==> src/rtl/traffic_phase_timer.sv <==
// Purpose : phase timer (prescaled tick, shadowed green durations) and sensor debounce for the two-road light FSM.
// Latency : timer_x rises green_x*CLK_PER_TICK cycles after reset_timer rises; sensor edges reach Sa/Sb DEB_CYCLES+2 cycles later.
// Backpressure: none; config writes are always accepted into a shadow and applied when the timer is idle.
//
// Ports:
//   clk, reset          : clock, synchronous active-high reset
//   reset_timer, Ga, Gb : controller phase-active and green indications
//   Sa_raw, Sb_raw      : asynchronous road sensors
//   cfg_we/sel/data     : green-duration write (sel 0 = road A, 1 = road B), in ticks
//   Sa, Sb              : debounced sensors
//   timer_a, timer_b    : green duration elapsed for the road currently green
//   tick                : one-cycle prescaler pulse
module traffic_phase_timer #(
    parameter int CLK_PER_TICK = 100,
    parameter int CNT_W        = 8,
    parameter int GREEN_A_DEF  = 30,
    parameter int GREEN_B_DEF  = 20,
    parameter int DEB_CYCLES   = 4
) (
    input  logic             clk,
    input  logic             reset,
    input  logic             reset_timer,
    input  logic             Ga,
    input  logic             Gb,
    input  logic             Sa_raw,
    input  logic             Sb_raw,
    input  logic             cfg_we,
    input  logic             cfg_sel,
    input  logic [CNT_W-1:0] cfg_data,
    output logic             Sa,
    output logic             Sb,
    output logic             timer_a,
    output logic             timer_b,
    output logic             tick
);

    localparam int PRE_W = (CLK_PER_TICK < 2) ? 1 : $clog2(CLK_PER_TICK);
    localparam int DEB_W = (DEB_CYCLES < 2) ? 1 : $clog2(DEB_CYCLES);

    localparam logic [PRE_W-1:0] PRE_LAST = PRE_W'(CLK_PER_TICK - 1);
    localparam logic [DEB_W-1:0] DEB_LAST = DEB_W'(DEB_CYCLES - 1);
    localparam logic [CNT_W-1:0] CNT_MAX  = '1;
    localparam logic [CNT_W-1:0] GA_DEF   = CNT_W'(GREEN_A_DEF);
    localparam logic [CNT_W-1:0] GB_DEF   = CNT_W'(GREEN_B_DEF);

    logic [PRE_W-1:0] pre_cnt;
    logic [CNT_W-1:0] tick_cnt;
    logic [CNT_W-1:0] green_a, green_b;
    logic [CNT_W-1:0] shadow_a, shadow_b;
    logic             pend_a, pend_b;
    logic             tick_int;

    // Bit 0 = road A, bit 1 = road B; both sensors share identical conditioning.
    logic [1:0]       sens_raw;
    logic [1:0]       sync1, sync2, deb_q;
    logic [DEB_W-1:0] deb_cnt [2];

    assign tick_int = reset_timer & (pre_cnt == PRE_LAST);
    assign sens_raw = {Sb_raw, Sa_raw};

    // ------------------------------------------------------------------
    // Prescaler and saturating tick counter; both idle at 0 between phases.
    // ------------------------------------------------------------------
    always_ff @(posedge clk) begin
        if (reset) begin
            pre_cnt  <= '0;
            tick_cnt <= '0;
        end else if (!reset_timer) begin
            pre_cnt  <= '0;
            tick_cnt <= '0;
        end else begin
            pre_cnt <= tick_int ? '0 : pre_cnt + PRE_W'(1);
            if (tick_int && tick_cnt != CNT_MAX)
                tick_cnt <= tick_cnt + CNT_W'(1);
        end
    end

    // ------------------------------------------------------------------
    // Duration config. Writes land in a shadow; the active register only
    // changes while the timer is idle, so a running phase is never
    // retimed. A write coinciding with a transfer stays pending because
    // the write's flag update is ordered after the transfer's clear.
    // ------------------------------------------------------------------
    always_ff @(posedge clk) begin
        if (reset) begin
            green_a  <= GA_DEF;
            green_b  <= GB_DEF;
            shadow_a <= GA_DEF;
            shadow_b <= GB_DEF;
            pend_a   <= 1'b0;
            pend_b   <= 1'b0;
        end else begin
            if (!reset_timer && pend_a) begin
                green_a <= shadow_a;
                pend_a  <= 1'b0;
            end
            if (!reset_timer && pend_b) begin
                green_b <= shadow_b;
                pend_b  <= 1'b0;
            end
            if (cfg_we && !cfg_sel) begin
                shadow_a <= cfg_data;
                pend_a   <= 1'b1;
            end
            if (cfg_we && cfg_sel) begin
                shadow_b <= cfg_data;
                pend_b   <= 1'b1;
            end
        end
    end

    // ------------------------------------------------------------------
    // Sensor conditioning: two-flop synchroniser, then the output only
    // follows after DEB_CYCLES consecutive disagreeing samples.
    // ------------------------------------------------------------------
    always_ff @(posedge clk) begin
        if (reset) begin
            sync1      <= '0;
            sync2      <= '0;
            deb_q      <= '0;
            deb_cnt[0] <= '0;
            deb_cnt[1] <= '0;
        end else begin
            sync1 <= sens_raw;
            sync2 <= sync1;
            for (int i = 0; i < 2; i++) begin
                if (sync2[i] == deb_q[i]) begin
                    deb_cnt[i] <= '0;
                end else if (deb_cnt[i] == DEB_LAST) begin
                    deb_q[i]   <= sync2[i];
                    deb_cnt[i] <= '0;
                end else begin
                    deb_cnt[i] <= deb_cnt[i] + DEB_W'(1);
                end
            end
        end
    end

    // Outputs are forced low while reset is held, whatever stale state
    // the counters carry into the reset cycle.
    assign tick    = tick_int & ~reset;
    assign timer_a = ~reset & reset_timer & Ga & (tick_cnt >= green_a);
    assign timer_b = ~reset & reset_timer & Gb & (tick_cnt >= green_b);
    assign Sa      = deb_q[0];
    assign Sb      = deb_q[1];

endmodule

==> config.mk <==
export PLATFORM = ihp-sg13g2
export DESIGN_NAME = traffic_phase_timer
export DESIGN_NICKNAME = d
export VERILOG_FILES = /design/src/rtl/traffic_phase_timer.sv
export SDC_FILE = /design/constraint.sdc
export NUM_CORES = 1
export LEC_CHECK = 0
export ABC_AREA = 1
export BUFFER_PORTS_ARGS = -buffer_cell sg13g2_buf_2
export CAP_MARGIN = 20
export CORE_MARGIN = 25
export CORE_UTILIZATION = 63
export CTS_BUF_LIST = sg13g2_buf_16
export DETAILED_ROUTE_END_ITERATION = 7
export PLACE_DENSITY = 0.85
export SLEW_MARGIN = 20
export SYNTH_ARGS = -nofsm -noshare
export SYNTH_HDL_FRONTEND = slang
export SYNTH_SLANG_ARGS = --single-unit
export TNS_END_PERCENT = 50
==> constraint.sdc <==
create_clock -name clk -period 2 [get_ports clk]
set_input_delay 0.4 -clock clk [delete_from_list [all_inputs] [get_ports clk]]
set_output_delay 0.4 -clock clk [all_outputs]
set_load 0.02 [all_outputs]
==> ihp-sg13g2_excerpts/config.mk <==
# From ihp-sg13g2/config.mk (excerpt)
# The design's config.mk overrides what is set with ?=.
export DONT_USE_CELLS += \
sg13g2_lgcp_1 \
sg13g2_sighold \
sg13g2_slgcp_1 \
sg13g2_dfrbp_2
export MIN_ROUTING_LAYER    ?= Metal2
export MAX_ROUTING_LAYER    ?= Metal5
==> ihp-sg13g2_excerpts/tech.lef <==
# From ihp-sg13g2/lef/sg13g2_tech.lef (excerpt)
LAYER Metal2
  TYPE ROUTING ;
  DIRECTION VERTICAL ;
  PITCH 0.48 ;
  WIDTH 0.20 ;
END Metal2
LAYER Metal3
  TYPE ROUTING ;
  DIRECTION HORIZONTAL ;
  PITCH 0.42 ;
  WIDTH 0.20 ;
END Metal3
LAYER Metal4
  TYPE ROUTING ;
  DIRECTION VERTICAL ;
  PITCH 0.48 ;
  WIDTH 0.20 ;
END Metal4
LAYER Metal5
  TYPE ROUTING ;
  DIRECTION HORIZONTAL ;
  PITCH 0.42 ;
  WIDTH 0.20 ;
END Metal5
# From ihp-sg13g2/lef/sg13g2_stdcell.lef (excerpt)
SITE CoreSite
  CLASS CORE ;
  SIZE 0.48 BY 3.78 ;
END CoreSite
==> ihp-sg13g2_excerpts/setRC.tcl <==
# From ihp-sg13g2/setRC.tcl (excerpt)
# kohm/um and pF/um, for estimates until the routed wires are extracted.
set_layer_rc -layer Metal2 -resistance 2.53519E-03 -capacitance 1.69121E-04
set_layer_rc -layer Metal3 -resistance 1.54329E-03 -capacitance 1.82832E-04
set_layer_rc -layer Metal4 -resistance 6.31424E-04 -capacitance 1.66454E-04
set_layer_rc -layer Metal5 -resistance 6.84051E-04 -capacitance 8.57431E-05
set_wire_rc -signal -resistance 2.07259E-03 -capacitance 1.73072E-04
set_wire_rc -clock -resistance 2.48603E-03 -capacitance 1.44812E-04
==> ihp-sg13g2_excerpts/cells.lib <==
/* An excerpt, not the whole library; the values are those that the flow read. Cells: for some kinds
   of gate, the type with the most instances after synthesis of run 1. Some cells of the worst setup
   path after layout of run 1 are included. Some of that path's arcs have their delay table, in
   full. Where several tables fit an arc's edges, the slowest sets its delay; tables that set no
   delay on this path are left out. Further tables are examples, with their first few index points
   only. Other cells, attributes and tables are omitted. */
/* ihp-sg13g2/lib/sg13g2_stdcell_typ_1p20V_25C.lib */
library (sg13g2_stdcell_typ_1p20V_25C) {
  delay_model : table_lookup;
  capacitive_load_unit (1,pf);
  leakage_power_unit : "1pW";
  time_unit : "1ns";
  voltage_unit : "1V";
  nom_temperature : 25;
  nom_voltage : 1.2;
  operating_conditions (sg13g2_stdcell_typ_1p20V_25C) {
    process : 1;
    temperature : 25;
    voltage : 1.2;
  }
  lu_table_template (TIMING_DELAY_7x7ds1) {
    variable_1 : input_net_transition;
    variable_2 : total_output_net_capacitance;
  }
  power_lut_template (passive_POWER_7x1ds1) {
    variable_1 : input_transition_time;
  }
  cell (sg13g2_a21oi_1) {
    area : 9.072;
    cell_leakage_power : 114.477;
    pin (Y) {
      direction : "output";
      function : "!((A1*A2)+B1)";
    }
    pin (A1) {
      direction : "input";
      capacitance : 0.00301392;
    }
    pin (A2) {
      direction : "input";
      capacitance : 0.00304949;
    }
    pin (B1) {
      direction : "input";
      capacitance : 0.00287829;
    }
  }
  cell (sg13g2_a22oi_1) {
    area : 10.8486;
    pin (Y) {
      direction : "output";
      function : "!((A1*A2)+(B1*B2))";
      timing () {
        related_pin : "B2";
        timing_sense : negative_unate;
        timing_type : combinational;
        when : "(A1 * !A2)";
        cell_rise (TIMING_DELAY_7x7ds1) {
          index_1 ("0.0186, 0.0966, 0.174, 0.3294, 0.6408, 1.263, 2.5074");
          index_2 ("0.001, 0.0234, 0.039, 0.0648, 0.108, 0.18, 0.3");
          values ( \
            "0.0488768, 0.181292, 0.271338, 0.41983, 0.66821, 1.08206, 1.77091", \
            "0.0767183, 0.216653, 0.307048, 0.455959, 0.704842, 1.11851, 1.80894", \
            "0.0944001, 0.250369, 0.341671, 0.49049, 0.739276, 1.15394, 1.84245", \
            "0.118289, 0.310258, 0.410019, 0.563008, 0.81227, 1.22599, 1.91567", \
            "0.150558, 0.4019, 0.523683, 0.69707, 0.958837, 1.37604, 2.06512", \
            "0.191179, 0.527392, 0.684325, 0.902302, 1.20882, 1.66016, 2.35871", \
            "0.240286, 0.68933, 0.902984, 1.18863, 1.58235, 2.12844, 2.91052" \
          );
        }
      }
    }
    pin (A1) {
      direction : "input";
      capacitance : 0.00310361;
    }
    pin (A2) {
      direction : "input";
      capacitance : 0.00309569;
    }
    pin (B1) {
      direction : "input";
      capacitance : 0.00303787;
    }
    pin (B2) {
      direction : "input";
      capacitance : 0.00301539;
    }
  }
  cell (sg13g2_dfrbpq_1) {
    area : 48.9888;
    cell_leakage_power : 510.516;
    pin (Q) {
      direction : "output";
      function : "IQ";
    }
    pin (CLK) {
      direction : "input";
      capacitance : 0.00276968;
      internal_power () {
        rise_power (passive_POWER_7x1ds1) {
          index_1 ("0.0186, 0.0966");
          values ( \
            "0.0110468, 0.0106605" \
          );
        }
      }
    }
    pin (D) {
      direction : "input";
      capacitance : 0.00141962;
    }
    pin (RESET_B) {
      direction : "input";
      capacitance : 0.00508666;
    }
    ff (IQ,IQN) {
      clear : "RESET_B'";
      clocked_on : "CLK";
      next_state : "D";
    }
  }
  cell (sg13g2_inv_1) {
    area : 5.4432;
    cell_leakage_power : 63.0032;
    pin (Y) {
      direction : "output";
      function : "!(A)";
      timing () {
        related_pin : "A";
        timing_sense : negative_unate;
        timing_type : combinational;
        cell_fall (TIMING_DELAY_7x7ds1) {
          index_1 ("0.0186, 0.0966, 0.174, 0.3294, 0.6408, 1.263, 2.5074");
          index_2 ("0.001, 0.0234, 0.039, 0.0648, 0.108, 0.18, 0.3");
          values ( \
            "0.0198838, 0.0721482, 0.106608, 0.163526, 0.258838, 0.417664, 0.68239", \
            "0.0396842, 0.11785, 0.155482, 0.21366, 0.309006, 0.467732, 0.732414", \
            "0.0504068, 0.151895, 0.196172, 0.259858, 0.357974, 0.517016, 0.781368", \
            "0.0639681, 0.20284, 0.259958, 0.33725, 0.447722, 0.613551, 0.87889", \
            "0.0825663, 0.278092, 0.355484, 0.457674, 0.59548, 0.788178, 1.07181", \
            "0.10692, 0.382434, 0.493138, 0.633677, 0.820791, 1.06594, 1.40599", \
            "0.138582, 0.518518, 0.678865, 0.883179, 1.1421, 1.4823, 1.92415" \
          );
        }
      }
    }
    pin (A) {
      direction : "input";
      capacitance : 0.00286745;
    }
  }
  cell (sg13g2_nand2_1) {
    area : 7.2576;
    cell_leakage_power : 81.2456;
    pin (Y) {
      direction : "output";
      function : "!(A*B)";
    }
    pin (A) {
      direction : "input";
      capacitance : 0.00288593;
    }
    pin (B) {
      direction : "input";
      capacitance : 0.00297812;
    }
  }
}
# ---- Use of the excerpt's cells after synthesis of run 1
# cell_type n area_um2
set synth_cells_by_type {}
lappend synth_cells_by_type {dfrbpq_1 59 2890.3}
lappend synth_cells_by_type {inv_1 45 244.9}
lappend synth_cells_by_type {nand2_1 42 304.8}
lappend synth_cells_by_type {a21oi_1 41 372.0}
lappend synth_cells_by_type {a22oi_1 8 86.8}
lappend synth_cells_by_type {{types not in the excerpt (19)} 117 1075.9}
lappend synth_cells_by_type {{all cells} 312 4974.8}

# ---- Slew, load and delay along the final worst setup path of run 1
# Loads are pin plus wire capacitance. Wire resistance can move a delay away from a plain table lookup.
dict set report layout_path_start {
  path_type {reg-to-output}
  launch_clock_arrival_ns 0.2116
}
# cell_type pins edge_in_out input_wire_delay_ns input_slew_ns fanout output_load_pF arc_delay_ns t_out_ns
set layout_arcs {}
lappend layout_arcs {dfrbpq_1 CLK->Q rise->rise 0.0000 0.0217 5 0.0269 0.2326 0.4442}
lappend layout_arcs {inv_1 A->Y rise->fall 0.0004 0.1150 5 0.0261 0.1326 0.5772}
lappend layout_arcs {a22oi_1 B2->Y fall->rise 0.0001 0.0992 1 0.0060 0.1090 0.6863}
lappend layout_arcs {nand2_1 B->Y rise->fall 0.0000 0.0906 1 0.0037 0.0703 0.7566}
lappend layout_arcs {nand2_1 A->Y fall->rise 0.0000 0.0400 1 0.0041 0.0383 0.7950}
lappend layout_arcs {nand2_1 A->Y rise->fall 0.0000 0.0399 1 0.0071 0.0634 0.8584}
lappend layout_arcs {nand2_1 A->Y fall->rise 0.0001 0.0559 1 0.0041 0.0430 0.9014}
lappend layout_arcs {nand2_1 A->Y rise->fall 0.0000 0.0334 1 0.0046 0.0503 0.9518}
lappend layout_arcs {a21oi_1 A1->Y fall->rise 0.0000 0.0398 1 0.0032 0.0669 1.0187}
lappend layout_arcs {buf_2 A->X rise->rise 0.0000 0.0682 1 0.0227 0.1133 1.1320}
dict set report layout_capture {
  t_arrival_ns 1.1324
  required_ns 1.6000
  path_slack_ns 0.4676
}

==> results of run 1 <==
## layer usage
layer / global-route usage, % / vias up / routed length (um)
Metal1: - / 1212 / -
Metal2: 17.3 / 982 / 4800
Metal3: 8.82 / 83 / 3230
Metal4: 0 / 0 / 350
Metal5: 0 / - / 0
## cells in the final DEF, fill, tap and decap left out
cell type	netlist	routed
a21o_1	3	3
a21oi_1	41	41
a22oi_1	8	8
buf_1	6	11
buf_16	0	17
buf_2	2	21
dfrbpq_1	59	59
inv_1	45	50
inv_2	2	2
nand2_1	42	42
nand2_2	6	6
nand2b_1	1	1
nand3_1	8	8
nand4_1	1	1
nor2_1	26	26
nor2_2	2	2
nor2b_1	8	8
nor2b_2	1	1
nor3_1	8	8
nor3_2	1	1
nor4_2	1	1
o21ai_1	35	35
tiehi	1	59
xnor2_1	3	3
xor2_1	2	2
## stage by stage
| step | hold WS (ns) | util [%] |
|---|---|---|
| 3_3_place_gp | 0.247 | 73.0 |
| 4_1_cts | 0.257 | 83.4 |
| 2_1_floorplan | 0.244 | - |
| 5_1_grt | 0.274 | 83.4 |
| 3_5_place_dp | 0.251 | 73.0 |
| 6_report | 0.258 | 83.4 |
## cells in the mapped netlist
cell | n | share of area [%]
dfrbpq_1 | 59 | 58
inv_1 | 45 | 4.9
nand2_1 | 42 | 6.1
a21oi_1 | 41 | 7.5
o21ai_1 | 35 | 6.4
nor2_1 | 26 | 3.8
a22oi_1 | 8 | 1.7
nand3_1 | 8 | 1.5
nor2b_1 | 8 | 1.5
nor3_1 | 8 | 1.5
buf_1 | 6 | 0.88
nand2_2 | 6 | 1.3
a21o_1 | 3 | 0.77
xnor2_1 | 3 | 0.88
buf_2 | 2 | 0.36
inv_2 | 2 | 0.29
nor2_2 | 2 | 0.44
xor2_1 | 2 | 0.58
nand2b_1 | 1 | 0.18
nand4_1 | 1 | 0.22
nor2b_2 | 1 | 0.26
nor3_2 | 1 | 0.33
nor4_2 | 1 | 0.44
tiehi | 1 | 0.15
## cells by family after synthesis
| family | Yosys count |
|---|---|
| AOI/OAI and AO/OA | 87 |
| xor gates and xnor gates | 5 |
| other | 1 |
| and+or+nand+nor | 105 |
| DFF | 59 |
| buffers and inverters | 55 |
## flip-flops by register name, indices dropped and copies added, names as in the netlist
signal / cells
green_a: 8
green_b: 8
shadow_a: 8
shadow_b: 8
tick_cnt: 8
pre_cnt: 7
deb_cnt: 4
deb_q: 2
sync1: 2
sync2: 2
pend_a: 1
pend_b: 1
## power groups by stage
stage	sequential, mW	combinational [mW]	clock (mW)
5_1_grt	1.64	0.113	1.72
3_5_place_dp	1.65	0.0912	0
6_report	1.64	0.0990	1.65
3_3_place_gp	1.65	0.0878	0
4_1_cts	1.64	0.0954	1.67
2_1_floorplan	1.64	0.0646	0
## worst max-delay path by stage
stage,from,slack (ns),cells after the start,endpoint
floorplan,reset,0.69,4,timer_a
global placement,reset_timer,0.58,6,tick
detailed placement,reset_timer,0.55,6,tick
CTS,tick_cnt[3],0.45,9,timer_a
global route,tick_cnt[2],0.29,11,timer_a
finish,tick_cnt[3],0.47,9,timer_a
## layout make-up
cell class | count | area share, %
repair buffers | 32 | 4.22
inverters | 47 | 4.05
flip-flops and latches | 59 | 45.1
multi-input cells | 197 | 27.4
clock inverters | 5 | 0.425
tie cells | 59 | 6.69
clock buffers | 17 | 12.0
==> metrics, run 1 <==
outcome=finished, violations left; failing checks=fanout limit; Reg clk slew, reported paths=approximately 0.020 ns; sequential power share=48.3%; diode count=0; GPL Wtd Cong=0.482; RR Startpoint=tick_cnt[3]; Area Overhead vs Synth=28.7%; CTS-repair resized insts=0; largest family of logic cells by synthesized area=simple AND/OR/NAND/NOR gates; Die X=around 140 um; Clock Path Buffers=2; Seq. cell area=0.00289 sq mm; max-fanout violation count=1; grt ovf=0; hold depth=1; Initial Util=between 60% and 70%; Avg Vias per Cell=5.47; HP Start=sync1[1]; Crit path max-delay family=simple AND/OR/NAND/NOR gates; Rel. slew slack=90.8%; type of element capturing the critical path=output pin; kind of critical path=flop to output pin; dpl cells=394; multiplexer share of the synthesized area=0%; Mapped Cells=312; area occupied by multi-input gates=about 0.0018 sq mm; Post-CTS Setup Bufs=0; Pleak=about 130 nW; post-DP HPWL=5770 um; CP Cell Sequence=inv_1 -> a22oi_1 -> nand2_1 -> nand2_1 -> nand2_1 -> nand2_1 -> nand2_1 -> a21oi_1 -> buf_2; Sw Ratio=14.9%; Max H-tree Level=4; fin cells=416; drt initial violations=258; P_int=about 2.9 mW; Hold EP=sync2[1]; most numerous cell on the critical path=nand2_1; max_cap viols=0; register-to-register setup slack=0.91 ns; antenna viol nets, final=0; Final Worst Setup Slack=0.468 ns; Worst-Margin Slew=0.231 ns; worst path required time=approximately 1.6 ns; worst skew pair latency=around 0.21 ns; Min-Delay Path Class=flop to flop; hold_buf cts=0; vias in the first global route=2266; R2R Path End=tick_cnt[4]; clock power share=between 40% and 50%; Post-Syn Area=0.00498 sq mm; setup TNS=0 ns; CP arrival=1.13 ns; largest net degree at the start of global routing=17; drt first pass iters=6; skew final=around 0.011 ns; total power=~3.4 mW; DR WL/cell=20.1 um; xor/xnor share of the synthesized area=1.46%; CTS root buf=buf_16; CTS tree=done; Final Cell Area=0.00640 sq mm; Period Utilization, post-route=76.6%; port buffer count=21; Critical-path top delay cell=dfrbpq_1; CTS Sinks=59; worst vdd ir=around 4.1 mV; proportion of power drawn by combinational gates=2.9%; sequential share of the synthesized area=roughly three fifths; Buf/Inv on CP=2; Yosys reg bits=just under 60; fmax=about 650 MHz; CP max FO=5; Synth cell types=24; initial antenna violation count=0; critical path launch point type=flop; fillcell total=253; switching pwr=506 uW; fraction of layout instances using a drive strength above 1=12.3%; final hold vios=0; synthesized area per cell=15.9 sq um; tap cells=0; Setup WS pre-CTS=0.547 ns; slowest stage delay, CP=0.23 ns; Final #Nets=430; drc violations=0; first-pass GRT wire length=13700 um; Vias=around 2300; chip height=139 um; area fraction in compound gates after synthesis=16.4%; post-synthesis simple-gate area fraction=17.5%; Routed WL=8380 um; PwrDens=~530 mW/mm^2; Ys Warns=1; # IOs=22; die area=~0.019 sq mm; number of cell rows=23; Final setup viols=0; Core ar.=0.00768 sq mm; TritonCTS buffer count=17; fin. max-slew vios=0; R2R cell count=6; min Tclk post-route=1.53 ns; GRT Total Usage=6.29%; Area after DPL=0.00560 sq mm; RSZ-0062 raised after global routing=no
Power figures use the tool's default switching activity.
==> inputs of run 2 (changes only) <==
CORE_UTILIZATION = 59   (was 63)
PLACE_DENSITY = 0.8   (was 0.85)
clock period = 1.54 ns   (was 2 ns; I/O delays follow)
==> run 2 against run 1 <==
Net effect:
- the flow still finishes with violations (fanout limit)
- via count decreased by 0.22%
- hold slack worse by 0.0061 ns
- clock power rose by 31%
- routed wire length rose by 0.61%
- clock skew shrank 0.0073 ns
- sequential share of layout area fell by 0.39 points
- critical endpoint unchanged
- die area increased by 4.3%
- sequential cell count is the same
- core utilization fell by 1.9 points
- setup slack lost 0.32 ns
==> metrics, run 2 (synthesis results as in run 1) <==
outcome=finished, violations left (unchanged); failing checks=fanout limit (unchanged); Final setup viols=0 (unchanged); fin. max-slew vios=0 (unchanged); Reg clk slew, reported paths=0.02 ns (about the same); setup TNS=0 ns (unchanged); Post-CTS Setup Bufs=0 (unchanged); Period Utilization, post-route=between 90% and 100%; tap cells=0 (unchanged); worst vdd ir=5.60 mV (was 4.09 mV); largest net degree at the start of global routing=17 (unchanged); TritonCTS buffer count=17 (unchanged); WL Metal3=3440 um (was 3230 um); skew final=0.00329 ns (was 0.0106 ns); antenna viol nets, final=0 (unchanged); PwrDens=684 mW/mm^2 (was 530 mW/mm^2); fraction of layout instances using a drive strength above 1=12.8% (was 12.3%); area occupied by multi-input gates=0.00176 sq mm (unchanged); Min-Delay Path Class=input pin to flop (was flop to flop); final hold vios=0 (unchanged); fillcell total=281 (was 253); RSZ-0062 raised after global routing=no (unchanged); type of element capturing the critical path=output pin (unchanged); Worst-Margin Slew=0.202 ns (was 0.231 ns); min Tclk post-route=~1.4 ns; Core ar.=0.00793 sq mm (was 0.00768 sq mm); number of cell rows=23 (unchanged); Area Overhead vs Synth=29.8% (was 28.7%); worst path required time=1.23 ns (was 1.60 ns); initial antenna violation count=0 (unchanged); CTS root buf=buf_16 (unchanged); dpl cells=401 (was 394); max-fanout violation count=1 (unchanged); port buffer count=21 (unchanged); max_cap viols=0 (unchanged); grt ovf=0 (unchanged); DR WL/cell=19.9 um (was 20.1 um); GRT Total Usage=6.31% (was 6.29%); Metal2 wire length=4590 um (was 4800 um); kind of critical path=flop to output pin (unchanged); CP max FO=5 (unchanged); CTS tree=done (unchanged); CTS Sinks=59 (unchanged); Routed WL=8430 um (was 8380 um); Final #Nets=437 (was 430); drc violations=0 (unchanged); worst skew pair latency=0.21 ns (about the same); diode count=0 (unchanged); fin cells=423 (was 416); vias in the first global route=2257 (was 2266); first-pass GRT wire length=13700 um (about the same); Hold Slack=0.252 ns (was 0.258 ns); Vias=2272 (was 2277); # IOs=22 (unchanged); chip height=142 um (was 139 um); Clock Path Buffers=2 (unchanged); Max H-tree Level=4 (unchanged); Pleak=144 nW (was 134 nW); drt initial violations=187 (was 258); Seq. cell area=0.00289 sq mm (unchanged); Rel. slew slack=92.0% (was 90.8%); GPL Wtd Cong=0.480 (was 0.482); critical path launch point type=flop (unchanged); CP arrival=1.09 ns (was 1.13 ns); commonest cells after routing, fill and taps aside=dfrbpq_1 (59), tiehi (59), inv_1 (49), nand2_1 (42), a21oi_1 (41) (was dfrbpq_1 (59), tiehi (59), inv_1 (50), nand2_1 (42), a21oi_1 (41)); fmax=roughly 720 MHz; Die X=142 um (was 139 um); die area=0.0201 sq mm (was 0.0193 sq mm); Metal4 routed WL=404 um (was 350 um); drt first pass iters=4 (was 6); Avg Vias per Cell=5.37 (was 5.47); post-DP HPWL=6180 um (was 5770 um); Initial Util=62.7% (was 64.8%)
[run 2: critical path, cell delays in order, from the launching register on]
cell and delay [ns]:
dfrbpq_1 0.22, inv_1 0.12, a22oi_1 0.11, nand2_1 0.07, nand2_1 0.04, nand2_1 0.05
nand2_1 0.04, nand2_1 0.05, a21oi_1 0.07, buf_2 0.12
[run 2: path summary, 6_finish.rpt]
kind | cells past startpoint | slack, ns | end | start
worst max register to register | 8 | 0.46 | tick_cnt[3] | tick_cnt[1]
worst min-delay path | 2 | 0.25 | sync1[1] | Sb_raw
worst max-delay path | 9 | 0.15 | timer_a | tick_cnt[3]
worst min register to register | 1 | 0.26 | sync2[0] | sync1[0]
[run 2: per-stage QoR]
stage | area, sq um | power [mW] | setup slack (ns) | util, %
floorplan | 5400 | 2.22 | 0.413 | -
global placement | 5660 | 2.26 | 0.384 | 71.4
detailed placement | 5660 | 2.27 | 0.353 | 71.4
CTS | 6460 | 4.44 | 0.0998 | 81.4
global route | 6460 | 4.53 | 0.00564 | 81.5
finish | 6460 | 4.42 | 0.147 | 81.5
[run 2: layer usage]
metal | vias up | part of all wire [%] | global-route usage, %
Metal1 | 1230 | - | -
Metal3 | 52 | 41 | 9.48
Metal2 | 990 | 54 | 16.6
Metal4 | 0 | 4.8 | 0
Metal5 | - | 0 | 0
[run 2: power breakdown]
group          internal [mW]  switching (mW)
clock network           1.60           0.564
logic                 0.0447          0.0859
registers               2.11          0.0193
[run 2: repair_timing]
| action | in CTS | in global routing |
|---|---|---|
| setup endpoints to repair | 0 | 1 |
| hold buffers | 0 | 0 |
| gates resized for setup | 0 | 1 |
[run 2: cell type report]
cell class                      count  area share, %
Sequential cell                    59           44.7
Multi-Input combinational cell    197           27.2
Clock buffer                       17           11.9
Tie cell                           59           6.63
Timing Repair Buffer               39           5.03
Inverter                           47           4.04
Clock inverter                      5          0.421
==> inputs of run 3 (changes only) <==
CORE_UTILIZATION = 60   (was 59)
CTS_BUF_LIST = sg13g2_buf_4   (was sg13g2_buf_16)
PLACE_DENSITY = 0.81   (was 0.8)
==> run 3 against run 2 <==
Net effect:
- core utilization down 6.3 points
- sequential power about the same
- the run still ends with fanout limit unresolved
- sequential share of layout area increased by 4.4 points
- final cell count is 1.4% lower
- clock skew rose by 0.0034 ns
- global-route usage down 0.65 points
- highest routed layer unchanged
- setup slack lost 0.011 ns
- sequential cell count did not move
- non-clock buffer count down 6
- via count down 6.5%
- clock-buffer cell count unchanged
==> metrics, run 3 (synthesis results as in run 1) <==
CTS tree=done (unchanged); Final setup viols=0 (unchanged); critical path launch point type=flop (unchanged); CTS-repair resized insts=0 (unchanged); Initial Util=63.4% (was 62.7%); failing checks=fanout limit (unchanged); fmax=712 MHz (was 718 MHz); Vias=2124 (was 2272); fillcell total=369 (was 281); Rel. slew slack=92.1% (was 92.0%); outcome=finished, violations left (unchanged); Die X=141 um (was 142 um); Clock Path Buffers=2 (unchanged); initial antenna violation count=0 (unchanged); type of element capturing the critical path=output pin (unchanged); first-pass GRT wire length=12500 um (was 13700 um); drc violations=0 (unchanged); Critical-path top delay cell=dfrbpq_2 (was dfrbpq_1); largest net degree at the start of global routing=17 (unchanged); Final Cell Area=0.00590 sq mm (was 0.00646 sq mm); Avg Vias per Cell=5.09 (was 5.37); Seq. cell area=0.00290 sq mm (was 0.00289 sq mm); drt initial violations=140 (was 187); TritonCTS buffer count=17 (unchanged); most numerous cell on the critical path=nand2_1 (unchanged); area occupied by multi-input gates=0.00176 sq mm (unchanged); Final Worst Setup Slack=0.136 ns (was 0.147 ns); register-to-register setup slack=0.49 ns (was 0.46 ns); Pleak=146 nW (was 144 nW); kind of critical path=flop to output pin (unchanged); worst path required time=1.23 ns (about the same); diode count=0 (unchanged); Worst-Margin Slew=0.197 ns (was 0.202 ns); Area after DPL=0.00561 sq mm (was 0.00566 sq mm); GPL Wtd Cong=0.463 (was 0.480); max_cap viols=0 (unchanged); R2R cell count=8 (unchanged); DR WL/cell=17.9 um (was 19.9 um); setup TNS=0 ns (unchanged); fin. max-slew vios=0 (unchanged); CTS Sinks=59 (unchanged); final hold vios=0 (unchanged); chip height=141 um (was 142 um); Hold EP=sync1[0] (was sync1[1]); hold depth=2 (unchanged); worst skew pair latency=0.27 ns (was 0.21 ns); CP max FO=4 (was 5); worst vdd ir=4.61 mV (was 5.60 mV); CTS root buf=buf_4 (was buf_16); CP Cell Sequence=inv_2 -> nor2_1 -> nor2_1 -> nand2_1 -> nand2_1 -> nand2_1 -> nand2_1 -> nand2_1 -> nand2_1 -> a21oi_1 -> buf_2 (was inv_1 -> a22oi_1 -> nand2_1 -> nand2_1 -> nand2_1 -> nand2_1 -> nand2_1 -> a21oi_1 -> buf_2); Area Overhead vs Synth=18.5% (was 29.8%); die area=0.0199 sq mm (was 0.0201 sq mm); PwrDens=510 mW/mm^2 (was 684 mW/mm^2); GRT Total Usage=5.65% (was 6.31%); antenna viol nets, final=0 (unchanged); fraction of layout instances using a drive strength above 1=13.7% (was 12.8%); Max H-tree Level=4 (unchanged); drt first pass iters=4 (unchanged); CP arrival=1.10 ns (was 1.09 ns); Setup WS pre-CTS=0.328 ns (was 0.353 ns); tap cells=0 (unchanged); skew final=0.00672 ns (was 0.00329 ns); port buffer count=21 (unchanged); most common cell after layout, fill and taps aside=tiehi; Hold Slack=0.186 ns (was 0.252 ns); RSZ-0062 raised after global routing=no (unchanged); R2R Path End=tick_cnt[7] (was tick_cnt[3]); commonest cells after routing, fill and taps aside=tiehi (59), dfrbpq_1 (56), inv_1 (47), nand2_1 (42), a21oi_1 (41) (was dfrbpq_1 (59), tiehi (59), inv_1 (49), nand2_1 (42), a21oi_1 (41)); Period Utilization, post-route=91.2% (was 90.5%); vias in the first global route=2195 (was 2257); post-DP HPWL=5910 um (was 6180 um); max-fanout violation count=1 (unchanged); Reg clk slew, reported paths=0.04 ns (was 0.02 ns); slowest stage delay, CP=0.22 ns (about the same); min Tclk post-route=1.40 ns (was 1.39 ns); RR Startpoint=pre_cnt[0] (was tick_cnt[1]); Min-Delay Path Class=input pin to flop (unchanged); # IOs=22 (unchanged); Final #Nets=431 (was 437); Post-CTS Setup Bufs=0 (unchanged); grt ovf=0 (unchanged); Core ar.=0.00785 sq mm (was 0.00793 sq mm); HP Start=Sa_raw (was Sb_raw); hold_buf cts=0 (unchanged); Routed WL=7470 um (was 8430 um); number of cell rows=23 (unchanged)
run 3: cell types whose count changed in the layout (fill, tap and decap cells not counted):
cell / delta
buf_1: -4
buf_16: -17
buf_2: -2
buf_4: +17
dfrbpq_1: -3
dfrbpq_2: +3
inv_1: -2
inv_2: +2
run 3: worst max-delay path by stage:
stage / slack [ns] / end / startpoint / cells after the start
after detailed placement: 0.33 / timer_a / reset_timer / 6
after global routing: 0.006 / timer_a / tick_cnt[1] / 11
after CTS: 0.04 / timer_a / tick_cnt[3] / 9
after global placement: 0.36 / tick_cnt[7] / reset_timer / 8
final: 0.14 / timer_a / tick_cnt[2] / 11
after floorplan: 0.41 / timer_a / reset / 4
run 3: area by class of cell:
class,count,area share (%)
clock buffers,17,4.18
tie cells,59,7.26
inverters,47,4.49
repair buffers,33,4.71
clock inverters,5,0.462
flip-flops and latches,59,49.1
multi-input cells,197,29.8
run 3: worst max-delay path: cells and delay by family, from the launching register on:
family	cells	cell delay [ns]
flops	1	0.22
buf+inv	2	0.18
simple gates	8	0.35
compound gates	1	0.07
run 3: metal layers:
metal,GRT usage [%],wire (um),vias up
Metal2,14.5,4070,877
Metal3,8.72,3180,39
Metal1,-,-,1208
Metal5,0,0,-
Metal4,0.0703,216,0
run 3: through the flow:
step                power, mW  std cells  util (%)
floorplan                2.22        370         -
global placement         2.26        395      71.5
detailed placement       2.26        395      71.5
CTS                      3.03        417      75.0
global route             3.11        417      75.2
finish                   3.01        417      75.2
run 3: where the power goes:
group	total, mW	internal, mW	switching (mW)
combinational	0.122	0.0419	0.0804
sequential	2.12	2.10	0.0182
clock	0.767	0.410	0.358
